Note: the PDK is modified. The flow below ran on ASAP7 with modified .lib files, in which the cells' delays, pin capacitances and power were randomly rescaled. The results are therefore not those of the original ASAP7. The other PDK files (.lef, .gds, wire RC) are unchanged.

--- src/rtl/ds1302_time_ctrl.sv ---
// Purpose: sequences DS1302 time sets and periodic polls, then validates and publishes the BCD time.
// Latency: the trigger follows the IDLE decision by 1 cycle; time_valid or bcd_err arrives OP_WAIT+1 cycles after get_trig.
// Backpressure: none. Requests and poll wraps are held in pending flags until the next IDLE cycle.
module ds1302_time_ctrl #(
    parameter int unsigned sys_clk_freq     = 50_000_000,
    parameter int unsigned ds1302_clk_speed = 200_000,
    parameter int unsigned poll_hz          = 10
) (
    input  logic        sclk,
    input  logic        nrst,
    input  logic        set_req,
    input  logic [63:0] set_time,
    output logic        set_ack,
    output logic        set_trig,
    output logic        get_trig,
    output logic [63:0] bcd_time_set,
    input  logic [63:0] bcd_time_get,
    output logic [63:0] time_bcd,
    output logic        time_valid,
    output logic        sec_tick,
    output logic        bcd_err,
    output logic        busy
);

    localparam int unsigned POLL_CYCLES = sys_clk_freq / poll_hz;
    localparam int unsigned OP_WAIT     = 130 * (sys_clk_freq / ds1302_clk_speed) + 64;
    localparam int          PW          = $clog2(POLL_CYCLES);
    localparam int          WW          = $clog2(OP_WAIT);
    localparam logic [PW-1:0] POLL_LAST = PW'(POLL_CYCLES - 1);
    localparam logic [WW-1:0] WAIT_LAST = WW'(OP_WAIT - 1);

    typedef enum logic [1:0] {IDLE, SET_WAIT, GET_WAIT, CHECK} state_t;

    state_t        state, state_nxt;
    logic [PW-1:0] poll_cnt;
    logic [WW-1:0] wait_cnt;
    logic [63:0]   set_buf;
    logic          set_pend, poll_pend, have_valid;
    logic          poll_wrap, wait_done, bcd_ok;
    logic          take_set, take_poll, force_poll, latch_time;
    logic          set_trig_nxt, get_trig_nxt, set_ack_nxt;
    logic          valid_nxt, tick_nxt, err_nxt;

    assign poll_wrap = (poll_cnt == POLL_LAST);
    assign wait_done = (wait_cnt == WAIT_LAST);
    assign busy      = (state != IDLE);

    // Only the low nibble of bytes 0..6 is checked; the write-protect byte is ignored.
    always_comb begin
        bcd_ok = 1'b1;
        for (int i = 0; i < 7; i++) begin
            if (bcd_time_get[8*i +: 4] > 4'd9) bcd_ok = 1'b0;
        end
    end

    always_comb begin
        state_nxt    = state;
        take_set     = 1'b0;
        take_poll    = 1'b0;
        force_poll   = 1'b0;
        latch_time   = 1'b0;
        set_trig_nxt = 1'b0;
        get_trig_nxt = 1'b0;
        set_ack_nxt  = 1'b0;
        valid_nxt    = 1'b0;
        tick_nxt     = 1'b0;
        err_nxt      = 1'b0;
        case (state)
            IDLE: begin
                if (set_pend) begin
                    take_set     = 1'b1;
                    set_trig_nxt = 1'b1;
                    state_nxt    = SET_WAIT;
                end else if (poll_pend) begin
                    take_poll    = 1'b1;
                    get_trig_nxt = 1'b1;
                    state_nxt    = GET_WAIT;
                end
            end
            SET_WAIT: begin
                if (wait_done) begin
                    set_ack_nxt = 1'b1;
                    force_poll  = 1'b1;
                    state_nxt   = IDLE;
                end
            end
            GET_WAIT: begin
                if (wait_done) state_nxt = CHECK;
            end
            CHECK: begin
                if (bcd_ok) begin
                    latch_time = 1'b1;
                    valid_nxt  = 1'b1;
                    tick_nxt   = have_valid && (bcd_time_get[7:0] != time_bcd[7:0]);
                end else begin
                    err_nxt = 1'b1;
                end
                state_nxt = IDLE;
            end
            default: state_nxt = IDLE;
        endcase
    end

    always_ff @(posedge sclk or negedge nrst) begin
        if (!nrst) state <= IDLE;
        else       state <= state_nxt;
    end

    always_ff @(posedge sclk or negedge nrst) begin
        if (!nrst) begin
            poll_cnt     <= '0;
            wait_cnt     <= '0;
            set_buf      <= '0;
            set_pend     <= 1'b0;
            poll_pend    <= 1'b0;
            have_valid   <= 1'b0;
            bcd_time_set <= '0;
            time_bcd     <= '0;
            set_trig     <= 1'b0;
            get_trig     <= 1'b0;
            set_ack      <= 1'b0;
            time_valid   <= 1'b0;
            sec_tick     <= 1'b0;
            bcd_err      <= 1'b0;
        end else begin
            poll_cnt <= poll_wrap ? '0 : poll_cnt + 1'b1;
            // The counter idles at 0, so it reads 0 in the trigger cycle.
            if ((state == SET_WAIT) || (state == GET_WAIT))
                wait_cnt <= wait_done ? '0 : wait_cnt + 1'b1;
            else
                wait_cnt <= '0;

            if (set_req) begin
                set_buf  <= set_time & 64'h00FF_FFFF_FFFF_FFFF;
                set_pend <= 1'b1;
            end else if (take_set) begin
                set_pend <= 1'b0;
            end

            // A wrap in the same cycle as a poll launch is kept, not lost.
            if (poll_wrap || force_poll) poll_pend <= 1'b1;
            else if (take_poll)          poll_pend <= 1'b0;

            if (take_set) bcd_time_set <= set_buf;
            if (latch_time) begin
                time_bcd   <= bcd_time_get;
                have_valid <= 1'b1;
            end

            set_trig   <= set_trig_nxt;
            get_trig   <= get_trig_nxt;
            set_ack    <= set_ack_nxt;
            time_valid <= valid_nxt;
            sec_tick   <= tick_nxt;
            bcd_err    <= err_nxt;
        end
    end

endmodule
--- config.mk ---
export PLATFORM = asap7
export DESIGN_NAME = ds1302_time_ctrl
export DESIGN_NICKNAME = d
export VERILOG_FILES = /design/src/rtl/ds1302_time_ctrl.sv
export SDC_FILE = /design/constraint.sdc
export NUM_CORES = 1
export LEC_CHECK = 0
export BC_NLDM_LIB_FILES = /design/modified/asap7sc7p5t_AO_RVT_FF_nldm_211120.lib /design/modified/asap7sc7p5t_INVBUF_RVT_FF_nldm_220122.lib /design/modified/asap7sc7p5t_OA_RVT_FF_nldm_211120.lib /design/modified/asap7sc7p5t_SIMPLE_RVT_FF_nldm_211120.lib /design/modified/asap7sc7p5t_SEQ_RVT_FF_nldm_220123.lib
export BUFFER_PORTS_ARGS = -buffer_cell BUFx2_ASAP7_75t_R
export CORE_MARGIN = 1.5
export CORE_UTILIZATION = 59
export CORNER = BC
export CTS_BUF_LIST = BUFx16f_ASAP7_75t_R
export DETAILED_ROUTE_END_ITERATION = 10
export PLACE_DENSITY_LB_ADDON = 0.15
export SETUP_SLACK_MARGIN = 5.0
export SYNTH_ARGS = -nofsm -noshare
export SYNTH_HDL_FRONTEND = slang
export SYNTH_SLANG_ARGS = --single-unit
--- constraint.sdc ---
# times in ps, capacitances in fF
create_clock -name sclk -period 335 [get_ports sclk]
set_input_delay 33.5 -clock sclk [delete_from_list [all_inputs] [get_ports sclk]]
set_output_delay 33.5 -clock sclk [all_outputs]
set_load 5 [all_outputs]
--- asap7_excerpts/config.mk ---
# Excerpt of asap7/config.mk
# The design's config.mk overrides what is set with ?=.
export DONT_USE_CELLS          = *x1p*_ASAP7* *xp*_ASAP7*
export DONT_USE_CELLS          += SDF* ICG*
export IO_PLACER_H             ?= M4
export IO_PLACER_V             ?= M5
export PLACE_DENSITY ?= 0.60
export MIN_ROUTING_LAYER       ?= M2
export MIN_CLK_ROUTING_LAYER   ?= M4
export MAX_ROUTING_LAYER       ?= M7
--- asap7_excerpts/tech.lef ---
# Excerpt of asap7/lef/asap7_tech_1x_201209.lef
LAYER M1
  TYPE ROUTING ;
  DIRECTION VERTICAL ;
  PITCH 0.036 ;
  WIDTH 0.018 ;
END M1
LAYER M2
  TYPE ROUTING ;
  DIRECTION HORIZONTAL ;
  WIDTH 0.018 ;
  PITCH 0.045 0.036 ;
END M2
LAYER M3
  TYPE ROUTING ;
  DIRECTION VERTICAL ;
  PITCH 0.036 ;
  WIDTH 0.018 ;
END M3
LAYER M4
  TYPE ROUTING ;
  DIRECTION HORIZONTAL ;
  PITCH 0.048 ;
  WIDTH 0.024 ;
END M4
LAYER M5
  TYPE ROUTING ;
  DIRECTION VERTICAL ;
  PITCH 0.048 ;
  WIDTH 0.024 ;
END M5
LAYER M6
  TYPE ROUTING ;
  DIRECTION HORIZONTAL ;
  PITCH 0.064 ;
  WIDTH 0.032 ;
END M6
LAYER M7
  TYPE ROUTING ;
  DIRECTION VERTICAL ;
  PITCH 0.064 ;
  WIDTH 0.032 ;
  TYPE ROUTING ;
  DIRECTION VERTICAL ;
END M7
# Excerpt of asap7/lef/asap7sc7p5t_28_R_1x_220121a.lef
SITE asap7sc7p5t
  CLASS CORE ;
  SIZE 0.054 BY 0.270 ;
END asap7sc7p5t
--- asap7_excerpts/setRC.tcl ---
# Excerpt of asap7/setRC.tcl
# kohm/um and fF/um, for estimates until the routed wires are extracted.
set_layer_rc -layer M2 -resistance 4.62311E-02 -capacitance 1.84542E-01
set_layer_rc -layer M3 -resistance 3.63251E-02 -capacitance 1.53955E-01
set_layer_rc -layer M4 -resistance 2.03083E-02 -capacitance 1.89434E-01
set_layer_rc -layer M5 -resistance 1.93005E-02 -capacitance 1.71593E-01
set_layer_rc -layer M6 -resistance 1.18619E-02 -capacitance 1.76146E-01
set_layer_rc -layer M7 -resistance 1.25311E-02 -capacitance 1.47030E-01
set_wire_rc -signal -resistance 3.23151E-02 -capacitance 1.73323E-01
set_wire_rc -clock -resistance 5.13971E-02 -capacitance 1.44549E-01
--- asap7_excerpts/modified/cells.lib ---
/* modified .lib (not the original values) */
/* Excerpt of the modified library that the flow read. It holds, for a selection of cell families,
   the type with the most instances after synthesis. It also covers part of the worst setup path
   after layout. Delay tables are given for some arcs of that path, cut to the rows and columns near
   its slews and loads. Where several tables fit an arc's edges, the slowest sets its delay; tables
   that set no delay on this path are left out. The other tables are samples, cut to their first
   index points. All files have the units and conditions of the first. Other cells, attributes and
   tables are omitted. */
/* /design/modified/asap7sc7p5t_AO_RVT_FF_nldm_211120.lib (modified) */
library (asap7sc7p5t_AO_RVT_FF_nldm_211120) {
  delay_model : table_lookup;
  capacitive_load_unit (1,ff);
  leakage_power_unit : "1pW";
  time_unit : "1ps";
  voltage_unit : "1V";
  nom_voltage : 0.77;
  lu_table_template (delay_template_7x7_x1) {
    variable_1 : input_net_transition;
    variable_2 : total_output_net_capacitance;
  }
  cell (AO21x1_ASAP7_75t_R) {
    area : 0.08748;
    leakage_power () {
      value : 93.4972;
    }
    pin (Y) {
      direction : output;
      function : "(A1 * A2) + (B)";
      timing () {
        related_pin : "A1";
        timing_sense : positive_unate;
        timing_type : combinational;
        cell_rise (delay_template_7x7_x1) {
          index_1 ("5, 10");
          index_2 ("0.72, 1.44");
          values ( \
            "12.5516, 14.8671", \
            "13.4453, 15.7646" \
          );
        }
      }
    }
    pin (A1) {
      direction : input;
      capacitance : 0.551807;
    }
    pin (A2) {
      direction : input;
      capacitance : 0.564414;
    }
    pin (B) {
      direction : input;
      capacitance : 0.564672;
    }
  }
}
/* /design/modified/asap7sc7p5t_INVBUF_RVT_FF_nldm_220122.lib (modified) */
library (asap7sc7p5t_INVBUF_RVT_FF_nldm_211120) {
  lu_table_template (delay_template_7x7_x1) {
    variable_1 : input_net_transition;
    variable_2 : total_output_net_capacitance;
  }
  cell (BUFx2_ASAP7_75t_R) {
    area : 0.0729;
    leakage_power () {
      value : 96.5462;
    }
    pin (Y) {
      direction : output;
      function : "A";
    }
    pin (A) {
      direction : input;
      capacitance : 0.577042;
    }
  }
  cell (BUFx3_ASAP7_75t_R) {
    area : 0.08748;
    pin (Y) {
      direction : output;
      function : "A";
      timing () {
        related_pin : "A";
        timing_sense : positive_unate;
        timing_type : combinational;
        cell_fall (delay_template_7x7_x1) {
          index_1 ("40, 80, 160, 320");
          index_2 ("11.52, 23.04");
          values ( \
            "34.3386, 44.4682", \
            "41.9771, 52.1845", \
            "52.6635, 62.933", \
            "68.149, 78.8273" \
          );
        }
      }
    }
    pin (A) {
      direction : input;
      capacitance : 0.693513;
    }
  }
  cell (INVx1_ASAP7_75t_R) {
    area : 0.04374;
    leakage_power () {
      value : 40.1179;
    }
    pin (Y) {
      direction : output;
      function : "!A";
    }
    pin (A) {
      direction : input;
      capacitance : 0.492276;
    }
  }
  cell (INVx3_ASAP7_75t_R) {
    area : 0.0729;
    pin (Y) {
      direction : output;
      function : "!A";
      timing () {
        related_pin : "A";
        timing_sense : negative_unate;
        timing_type : combinational;
        cell_fall (delay_template_7x7_x1) {
          index_1 ("5, 10");
          index_2 ("23.04, 46.08, 92.16");
          values ( \
            "23.1142, 42.9404, 82.5812", \
            "24.8855, 44.75, 84.3113" \
          );
        }
      }
    }
    pin (A) {
      direction : input;
      capacitance : 1.4108;
    }
  }
}
/* /design/modified/asap7sc7p5t_OA_RVT_FF_nldm_211120.lib (modified) */
library (asap7sc7p5t_OA_RVT_FF_nldm_211120) {
  lu_table_template (delay_template_7x7_x1) {
    variable_1 : input_net_transition;
    variable_2 : total_output_net_capacitance;
  }
  power_lut_template (power_template_7x7_x1) {
    variable_1 : input_transition_time;
    variable_2 : total_output_net_capacitance;
  }
  cell (OA21x2_ASAP7_75t_R) {
    area : 0.10206;
    leakage_power () {
      value : 221.395;
    }
    pin (Y) {
      direction : output;
      function : "(A1 * B) + (A2 * B)";
      timing () {
        related_pin : "B";
        timing_sense : positive_unate;
        timing_type : combinational;
        when : "(A1 * !A2)";
        cell_rise (delay_template_7x7_x1) {
          index_1 ("10, 20");
          index_2 ("1.44, 2.88, 5.76");
          values ( \
            "11.9971, 13.7816, 16.8469", \
            "13.2521, 15.0341, 18.1019" \
          );
        }
      }
      internal_power () {
        related_pin : "B";
        when : "(!A1 * A2)";
        rise_power (power_template_7x7_x1) {
          index_1 ("5, 10, 20");
          index_2 ("1.44, 2.88, 5.76");
          values ( \
            "0.280797, 0.293792, 0.308272", \
            "0.273167, 0.285299, 0.300549", \
            "0.267016, 0.275698, 0.281046" \
          );
        }
      }
    }
    pin (A1) {
      direction : input;
      capacitance : 0.426666;
    }
    pin (A2) {
      direction : input;
      capacitance : 0.447458;
    }
    pin (B) {
      direction : input;
      capacitance : 0.439061;
    }
  }
}
/* /design/modified/asap7sc7p5t_SIMPLE_RVT_FF_nldm_211120.lib (modified) */
library (asap7sc7p5t_SIMPLE_RVT_FF_nldm_250407) {
  lu_table_template (delay_template_7x7) {
    variable_1 : input_net_transition;
    variable_2 : total_output_net_capacitance;
  }
  power_lut_template (power_template_7x7) {
    variable_1 : input_transition_time;
    variable_2 : total_output_net_capacitance;
  }
  cell (AND3x1_ASAP7_75t_R) {
    area : 0.08748;
    cell_leakage_power : 58.6789;
    leakage_power () {
      value : 58.6789;
    }
    pin (Y) {
      direction : output;
      function : "(A * B * C)";
      timing () {
        related_pin : "A";
        timing_sense : positive_unate;
        timing_type : combinational;
        cell_rise (delay_template_7x7) {
          index_1 ("5, 10");
          index_2 ("0.72, 1.44, 2.88");
          values ( \
            "15.5534, 18.0812, 22.3976", \
            "16.7933, 19.3071, 23.6168" \
          );
        }
      }
    }
    pin (A) {
      direction : input;
      capacitance : 0.503058;
    }
    pin (B) {
      direction : input;
      capacitance : 0.471584;
    }
    pin (C) {
      direction : input;
      capacitance : 0.496971;
    }
  }
  cell (NAND2x1_ASAP7_75t_R) {
    area : 0.08748;
    cell_leakage_power : 92.0087;
    leakage_power () {
      value : 92.0087;
    }
    pin (Y) {
      direction : output;
      function : "(!A) + (!B)";
    }
    pin (A) {
      direction : input;
      capacitance : 0.776866;
    }
    pin (B) {
      direction : input;
      capacitance : 0.777996;
    }
  }
  cell (NAND2x2_ASAP7_75t_R) {
    area : 0.1458;
    pin (Y) {
      direction : output;
      function : "(!A) + (!B)";
      timing () {
        related_pin : "A";
        timing_sense : negative_unate;
        timing_type : combinational;
        cell_rise (delay_template_7x7) {
          index_1 ("20, 40, 80");
          index_2 ("1.44, 2.88");
          values ( \
            "15.2815, 18.3186", \
            "20.4718, 24.3777", \
            "28.1014, 33.1872" \
          );
        }
      }
    }
    pin (A) {
      direction : input;
      capacitance : 1.51134;
    }
    pin (B) {
      direction : input;
      capacitance : 1.59967;
    }
  }
  cell (NOR2x1_ASAP7_75t_R) {
    area : 0.08748;
    cell_leakage_power : 89.9109;
    leakage_power () {
      value : 89.9109;
    }
    pin (Y) {
      direction : output;
      function : "(!A * !B)";
      timing () {
        related_pin : "A";
        timing_sense : negative_unate;
        timing_type : combinational;
        cell_rise (delay_template_7x7) {
          index_1 ("5, 10, 20");
          index_2 ("0.72, 1.44");
          values ( \
            "6.58985, 8.42458", \
            "7.77353, 9.66682", \
            "9.29849, 11.5558" \
          );
        }
      }
    }
    pin (A) {
      direction : input;
      capacitance : 0.926024;
    }
    pin (B) {
      direction : input;
      capacitance : 0.938561;
    }
  }
  cell (OR2x2_ASAP7_75t_R) {
    area : 0.08748;
    pin (Y) {
      direction : output;
      function : "(A) + (B)";
      timing () {
        related_pin : "B";
        timing_sense : positive_unate;
        timing_type : combinational;
        cell_rise (delay_template_7x7) {
          index_1 ("10, 20, 40");
          index_2 ("1.44, 2.88");
          values ( \
            "12.0344, 13.9109", \
            "14.2554, 16.1298", \
            "17.3466, 19.2714" \
          );
        }
      }
    }
    pin (A) {
      direction : input;
      capacitance : 0.585601;
    }
    pin (B) {
      direction : input;
      capacitance : 0.583483;
    }
  }
  cell (OR3x1_ASAP7_75t_R) {
    area : 0.08748;
    cell_leakage_power : 69.1664;
    leakage_power () {
      value : 69.1664;
    }
    pin (Y) {
      direction : output;
      function : "(A) + (B) + (C)";
      internal_power () {
        related_pin : "C";
        rise_power (power_template_7x7) {
          index_1 ("5, 10, 20");
          index_2 ("0.72, 1.44, 2.88");
          values ( \
            "0.350251, 0.361712, 0.37112", \
            "0.341531, 0.350645, 0.361441", \
            "0.333352, 0.341502, 0.351547" \
          );
        }
      }
    }
    pin (A) {
      direction : input;
      capacitance : 0.666769;
    }
    pin (B) {
      direction : input;
      capacitance : 0.625451;
    }
    pin (C) {
      direction : input;
      capacitance : 0.659193;
    }
  }
  cell (TIEHIx1_ASAP7_75t_R) {
    area : 0.04374;
    cell_leakage_power : 0.795658;
    leakage_power () {
      value : 0.795658;
    }
    pin (H) {
      direction : output;
      function : "1";
    }
  }
  cell (XNOR2x2_ASAP7_75t_R) {
    area : 0.16038;
    cell_leakage_power : 145.103;
    leakage_power () {
      value : 145.103;
    }
    pin (Y) {
      direction : output;
      function : "(A * B) + (!A * !B)";
      timing () {
        related_pin : "A";
        timing_sense : non_unate;
        timing_type : combinational;
        cell_rise (delay_template_7x7) {
          index_1 ("5, 10");
          index_2 ("1.44, 2.88, 5.76");
          values ( \
            "19.2838, 21.3925, 25.1784", \
            "20.3584, 22.4721, 26.2541" \
          );
        }
      }
    }
    pin (A) {
      direction : input;
      capacitance : 0.909082;
    }
    pin (B) {
      direction : input;
      capacitance : 0.852046;
    }
  }
}
/* /design/modified/asap7sc7p5t_SEQ_RVT_FF_nldm_220123.lib (modified) */
library (asap7sc7p5t_SEQ_RVT_FF_nldm_220123) {
  lu_table_template (delay_template_7x7) {
    variable_1 : input_net_transition;
    variable_2 : total_output_net_capacitance;
  }
  power_lut_template (passive_power_template_7x1) {
    variable_1 : input_transition_time;
  }
  cell (DFFASRHQNx1_ASAP7_75t_R) {
    area : 0.37908;
    leakage_power () {
      value : 266.939;
    }
    pin (QN) {
      direction : output;
      function : "IQN";
      timing () {
        related_pin : "CLK";
        timing_sense : non_unate;
        timing_type : rising_edge;
        cell_fall (delay_template_7x7) {
          index_1 ("10, 20");
          index_2 ("5.76, 11.52");
          values ( \
            "46.3399, 58.7681", \
            "48.584, 61.01" \
          );
        }
      }
    }
    pin (CLK) {
      direction : input;
      capacitance : 0.493089;
      internal_power () {
        when : "(!D * !RESETN * !SETN * !QN)";
        rise_power (passive_power_template_7x1) {
          index_1 ("5, 10");
          values ( \
            "0.3345, 0.32966" \
          );
        }
      }
    }
    pin (D) {
      direction : input;
      capacitance : 0.61096;
    }
    pin (RESETN) {
      direction : input;
      capacitance : 0.786851;
    }
    pin (SETN) {
      direction : input;
      capacitance : 1.14117;
    }
    ff (IQN,IQNN) {
      clear : "!SETN";
      clocked_on : "CLK";
      next_state : "!D";
      preset : "!RESETN";
    }
  }
}
Results with the modified .lib:
# After elaboration in Yosys (flattened, before gate mapping)
# Index checks and enable logic that the tools add are counted.
dict set report classes {
  add_sub_neg 2
  n_lt_le_gt_ge 7
  n_eq_ne 9
  muxes 32
  reduce_logical 8
}
# operator count
set op_table {}
lappend op_table {{two-way mux 15 bit} 2}
lappend op_table {{> comparator 4 bit (second input constant)} 7}
lappend op_table {{two-way mux 1 bit} 24}
lappend op_table {{adder 23 x 1 -> 23 bit (second input constant)} 1}
lappend op_table {{== test 23 bit (second input constant)} 1}
lappend op_table {{two-way mux 23 bit} 1}
lappend op_table {{adder 15 x 1 -> 15 bit (second input constant)} 1}
lappend op_table {{== test 15 bit (second input constant)} 1}
lappend op_table {{two-way mux 2 bit} 4}
lappend op_table {{inequality test 8 bit} 1}
lappend op_table {{case mux 2 bit (4 select lines)} 1}
lappend op_table {{nonzero test 2 bit} 3}
lappend op_table {{== test 2 bit (second input constant)} 2}
lappend op_table {{inequality test 2 bit (second input constant)} 2}
lappend op_table {{inequality test 3 bit (second input constant)} 1}
lappend op_table {{AND reduction 3 bit} 1}
lappend op_table {{== test 2 x 1 -> 1 bit (second input constant)} 1}
lappend op_table {{zero test 2 bit} 1}
lappend op_table {{logical OR 1 bit} 2}
lappend op_table {{logical AND 1 bit} 1}
dict set report totals {
  reg_bits 225
  out_inout_bits 135
}

# Logic depth before layout (Yosys ltp)
dict set report logic_depth {
  word_depth 10
  ltp_mapped 7
  mapped_depth_nobuf 5
}

# Worst setup path after synthesis
# Ideal clock, no wire load.
dict set report synth_path {
  path_type {reg2reg}
  start {reg state[1]}
  end {reg bcd_time_set[32]}
  setup_time_ps 11.6
  arrival_time_ps 150.9
  required_ps 323.4
  path_slack_ps 172.5
  stages_incl_launch_ff 8
  n_path_buf 2
  path_cell_list {DFFASRHQNx1 NAND2x2 OR2x2 INVx3 BUFx6f BUFx6f NAND2x1 OA21x2}
}
dict set report synth_between {
  elab_chain_len 2
}
# item line
set synth_lines {}
lappend synth_lines {{start, declared} 34} ;# state_t state, state_nxt;
lappend synth_lines {{start signal, assigned} 106} ;# else state <= state_nxt;
lappend synth_lines {{zero test 2 bit} 68} ;# case (state)
lappend synth_lines {{two-way mux 1 bit} 68}
lappend synth_lines {{end signal, assigned} 144} ;# if (take_set) bcd_time_set <= set_buf;
lappend synth_lines {{end, declared} 16} ;# output logic [63:0] bcd_time_set,
# No other way between the ends.
# A chain may end at the register's enable or synchronous reset.

# Final worst setup path
dict set report layout_path {
  start {reg state[1]}
  end {reg bcd_time_set[40]}
}
# The elaborated chain is that of the path after synthesis.

# Use of the excerpt's cells after synthesis
# cell_type count area_um2
set synth_cell_usage {}
lappend synth_cell_usage {DFFASRHQNx1 225 85.293}
lappend synth_cell_usage {INVx1 148 6.474}
lappend synth_cell_usage {OA21x2 132 13.472}
lappend synth_cell_usage {OR3x1 79 6.911}
lappend synth_cell_usage {NAND2x1 70 6.124}
lappend synth_cell_usage {NOR2x1 60 5.249}
lappend synth_cell_usage {AO21x1 59 5.161}
lappend synth_cell_usage {BUFx2 30 2.187}
lappend synth_cell_usage {AND3x1 19 1.662}
lappend synth_cell_usage {XNOR2x2 14 2.245}
lappend synth_cell_usage {BUFx3 10 0.875}
lappend synth_cell_usage {OR2x2 9 0.787}
lappend synth_cell_usage {NAND2x2 1 0.146}
lappend synth_cell_usage {INVx3 1 0.073}
lappend synth_cell_usage {TIEHIx1 1 0.044}
lappend synth_cell_usage {{other types (23)} 99 13.005}
lappend synth_cell_usage {total 957 149.707}

# Cell delays on the worst setup path of the routed design
# With extracted wires. A load is pins plus wire; the timer also models wire resistance, so a delay can differ from the table's value at that load.
dict set report layout_path_start {
  path_type {reg2reg}
  launch_clock_arrival_ps 59.5
}
# cell_type pins edges input_wire_delay_ps input_slew_ps fanout load_cap_fF cell_delay_ps
set layout_path_arcs {}
lappend layout_path_arcs {DFFASRHQNx1 {CLK to QN} {rise to fall} 0.0 17.1 7 6.25 48.6}
lappend layout_path_arcs {NAND2x2 {A to Y} {fall to rise} 0.9 35.5 3 2.54 22.0}
lappend layout_path_arcs {OR2x2 {B to Y} {rise to rise} 0.6 23.9 2 1.96 15.5}
lappend layout_path_arcs {INVx3 {A to Y} {rise to fall} 0.1 7.7 62 47.34 39.2}
lappend layout_path_arcs {BUFx3 {A to Y} {fall to fall} 7.8 102.3 24 17.57 47.3}
lappend layout_path_arcs {NAND2x1 {B to Y} {fall to rise} 6.6 46.1 1 0.73 17.6}
lappend layout_path_arcs {OA21x2 {B to Y} {rise to rise} 0.1 19.1 1 0.81 12.3}
dict set report layout_path_end {
  arrival_time_ps 278.3
  required_ps 382.0
  path_slack_ps 103.7
}

Results with the modified .lib:
==> out/results.ini <==
[global_route]
top_usage_layer = M2
globalRoute.totalOverflow = 0
global_route_m3_usage_pct = 20.80
grt_pass1_wl_um = 5067
groute.layer.m4.usage_pct = 2.698
grt_util_all_layers_pct = 10.45
m2_usage_grt_pct = 24.87
grt_start_max_net_pins = 95
grt_pass1_vias = 9923

[logic_synthesis]
synth-simple-area-share_pct = 18.27
ys_seq_area_share_pct = 56.97
netlist.area_leader.share_pct = 56.97
async_reset_ff_share_pct = 100.0
average_instance_area_after_synthesis_um2 = 0.1564
synth-compound-area-share_pct = 14.15
synth_fa_ha_area_share_pct = 0
synth.distinct_cells = 38
synth_ff_type = DFFASRHQNx1_ASAP7_75t_R
yosysWarningCount = 1
ys_top_cells_by_count = DFFASRHQNx1_ASAP7_75t_R, INVx1_ASAP7_75t_R, OA21x2_ASAP7_75t_R, OR3x1_ASAP7_75t_R, NAND2x1_ASAP7_75t_R
post_synthesis_register_bit_count = 225
synthesis.area_um2 = 149.7
synth_cells = 957
synth_comb_area_leader = simple AND/OR/NAND/NOR gates
synth.area.top_cells = DFFASRHQNx1_ASAP7_75t_R, OA21x2_ASAP7_75t_R, OR3x1_ASAP7_75t_R
synth_top_cell_by_area = DFFASRHQNx1_ASAP7_75t_R
synth_most_common_cell = DFFASRHQNx1_ASAP7_75t_R
synth_xor_xnor_area_share_pct = 2.493

[status]
violations = hold timing
outcome = complete, but fails checks

[floorplan]
floorplan.die_area_um2 = 358.3
num_rows = 58
floorplan.die.width_um = 18.93
initial_utilization_pct = 60.22
io-pin-count = 266
height_of_the_die_um = 18.93
core-area_um2 = 248.6

[setup_path]
cpPeakStageDelay_ps = 49
path_delay_family = buffers and inverters
path_class = register to register
crit_path_end_kind = register
crit_path_dat_ps = 278
crit_slowest_cell = DFFASRHQNx1_ASAP7_75t_R
worstRegToRegCells = 6
start_kind = register
crit_chain = NAND2x2 > OR2x2 > INVx3 > BUFx3 > NAND2x1 > OA21x2
timing.critical_path.depth = 6
worst-endpoint-required_ps = 382
critPathBufInv = 2
crit_path_max_fanout = 62

[layout]
finish.net_count = 1691
areaGrowthSynthToFinish_pct = 29.29
stdcell_area_um2 = 193.5
n_fill_cell = 1142
final-instance-count-excl-fill = 1680
post_route_cells_drive_above_1_share_pct = 39.51
final_core_utilization_pct = 77.85
num_antenna_cells = 0

[detailed_routing]
dr_pass1_iterations = 4
routedWlPerCell_um = 1.915
post-route-drc-count = 0
detail-route-antenna-nets = 0
detailroute.via_count = 11030
postRouteWirelength_um = 3218
drt-vias-per-instance = 6.565
first_iter_violations = 315

[clock_network]
clock-sinks = 225
clk-insertion-delay-late_ps = 60
cts_max_level = 1
cts_max_path_buffers = 3
clock-root-buffer = BUFx16f_ASAP7_75t_R
clock_tree_from_tritoncts = built
clk_pin_slew_ps = 17
cts-buffers-inserted = 13

[placed_design]
globalplace.congestion = 0.5709
post-place-cells = 1509
io_buffers = 249
preCtsSetupSlack_ps = 112.2
placedInstanceArea_um2 = 177.2
place.detailed.hpwl_um = 2205

[sta]
achievable-frequency_mhz = 4323
finalCritPeriodShare_pct = 69.05
tns_ps = 0
worst_pin_slew_ps = 249.0
setup_slack_ps = 103.7
rsz0062_at_grt = no
fin_worst_hold_slack_ps = -6.949
layout_min_cycle_time_ps = 231.3
slew-limit-headroom_pct = 22.20
final.setup_skew_ps = 5.879
slew_viol_final = 0
report.final.setup_viol = 0
timing_hold_violations_final = 5

[hold_path]
hold_class = input pin to asynchronous set/reset pin

[power_and_ir_drop]
power_mw = 2.418
pwr_density_cell_mw_per_mm2 = 12490
worst_ir_drop_vdd_mv = 10.60
p_leak_nw = 121.5

[flow_run]
max-cap-violations = 0

==> state kept, by name, indices dropped and copies added, names as in the netlist, 2 cells and up <==
| register | flops |
|---|---|
| state | 2 |
| time_bcd | 64 |
| bcd_time_set | 56 |
| wait_cnt | 15 |
| set_buf | 56 |
| poll_cnt | 23 |
==> power by group <==
group,switching (mW),internal [mW]
clock,0.354,0.634
combinational,0.244,0.301
sequential,0.0533,0.832
==> path summary, 6_finish.rpt <==
kind | start | endpoint | slack [ps]
hold reg to reg | set_buf[18] | bcd_time_set[18] | 30
setup / recovery | state[1] | bcd_time_set[40] | 104
min in group sclk | set_time[25] | set_buf[25] | 3
setup reg to reg | state[1] | bcd_time_set[40] | 104
hold / removal | nrst | bcd_time_set[14] | -7
max in group asynchronous | nrst | time_bcd[14] | 199
==> final cells by class <==
cell class / instances / area, µm² / area share [%]
clock buffers: 14 / 4.491 / 2.320
clock inverters: 5 / 0.7873 / 0.4068
inverters: 149 / 6.546 / 3.382
multi-input cells: 524 / 52.27 / 27.01
flip-flops and latches: 225 / 85.29 / 44.07
well taps: 116 / 3.383 / 1.748
tie cells: 233 / 10.19 / 5.266
repair buffers: 414 / 30.59 / 15.80
==> what timing repair did <==
item / CTS / global route
hold buffers: 138 / 14
setup buffers: 0 / 0
endpoints found under the hold margin: 116 / 19
resized for setup: 0 / 0
==> metal layers <==
| layer | up-vias | wire length [µm] |
|---|---|---|
| M7 | - | 0 |
| M6 | 0 | 0 |
| M5 | 4 | 167 |
| M4 | 185 | 388 |
| M3 | 870 | 1560 |
| M2 | 5933 | 1102 |
| M1 | 4037 | - |
==> kinds of logic after synthesis <==
group | Yosys count
AO/OA/AOI/OAI | 207
XOR/XNOR | 23
buffers and inverters | 206
flip-flops | 225
other | 2
AND/OR/NAND/NOR | 294
==> worst reg2reg max path: cells and delay by family (launching register included) <==
family	cells	stage delay [ps]
simple gates	3	63
compound gates	1	12
buf+inv	2	94
flops	1	49
==> cells in the final DEF (no fill, tap or decap), types with 2 or more instances in the layout <==
cell type	instances
AND3x1_ASAP7_75t_R	19
AND4x1_ASAP7_75t_R	5
XOR2x2_ASAP7_75t_R	6
OR2x2_ASAP7_75t_R	9
TIEHIx1_ASAP7_75t_R	225
OR4x1_ASAP7_75t_R	17
AOI211x1_ASAP7_75t_R	3
XNOR2x2_ASAP7_75t_R	14
AO21x1_ASAP7_75t_R	59
BUFx2_ASAP7_75t_R	400
OA21x2_ASAP7_75t_R	132
OR3x1_ASAP7_75t_R	79
AOI21x1_ASAP7_75t_R	2
OR3x4_ASAP7_75t_R	4
AO31x2_ASAP7_75t_R	2
AND5x1_ASAP7_75t_R	3
NOR2x1_ASAP7_75t_R	60
NOR3x1_ASAP7_75t_R	7
INVx1_ASAP7_75t_R	149
DFFASRHQNx1_ASAP7_75t_R	225
TIELOx1_ASAP7_75t_R	8
NAND2x1_ASAP7_75t_R	70
OR5x1_ASAP7_75t_R	6
AND2x2_ASAP7_75t_R	10
BUFx3_ASAP7_75t_R	10
BUFx16f_ASAP7_75t_R	14
OAI21x1_ASAP7_75t_R	5
OA31x2_ASAP7_75t_R	2
BUFx6f_ASAP7_75t_R	3
XNOR2x1_ASAP7_75t_R	3
Note: power is estimated with default switching activity, not from simulation.
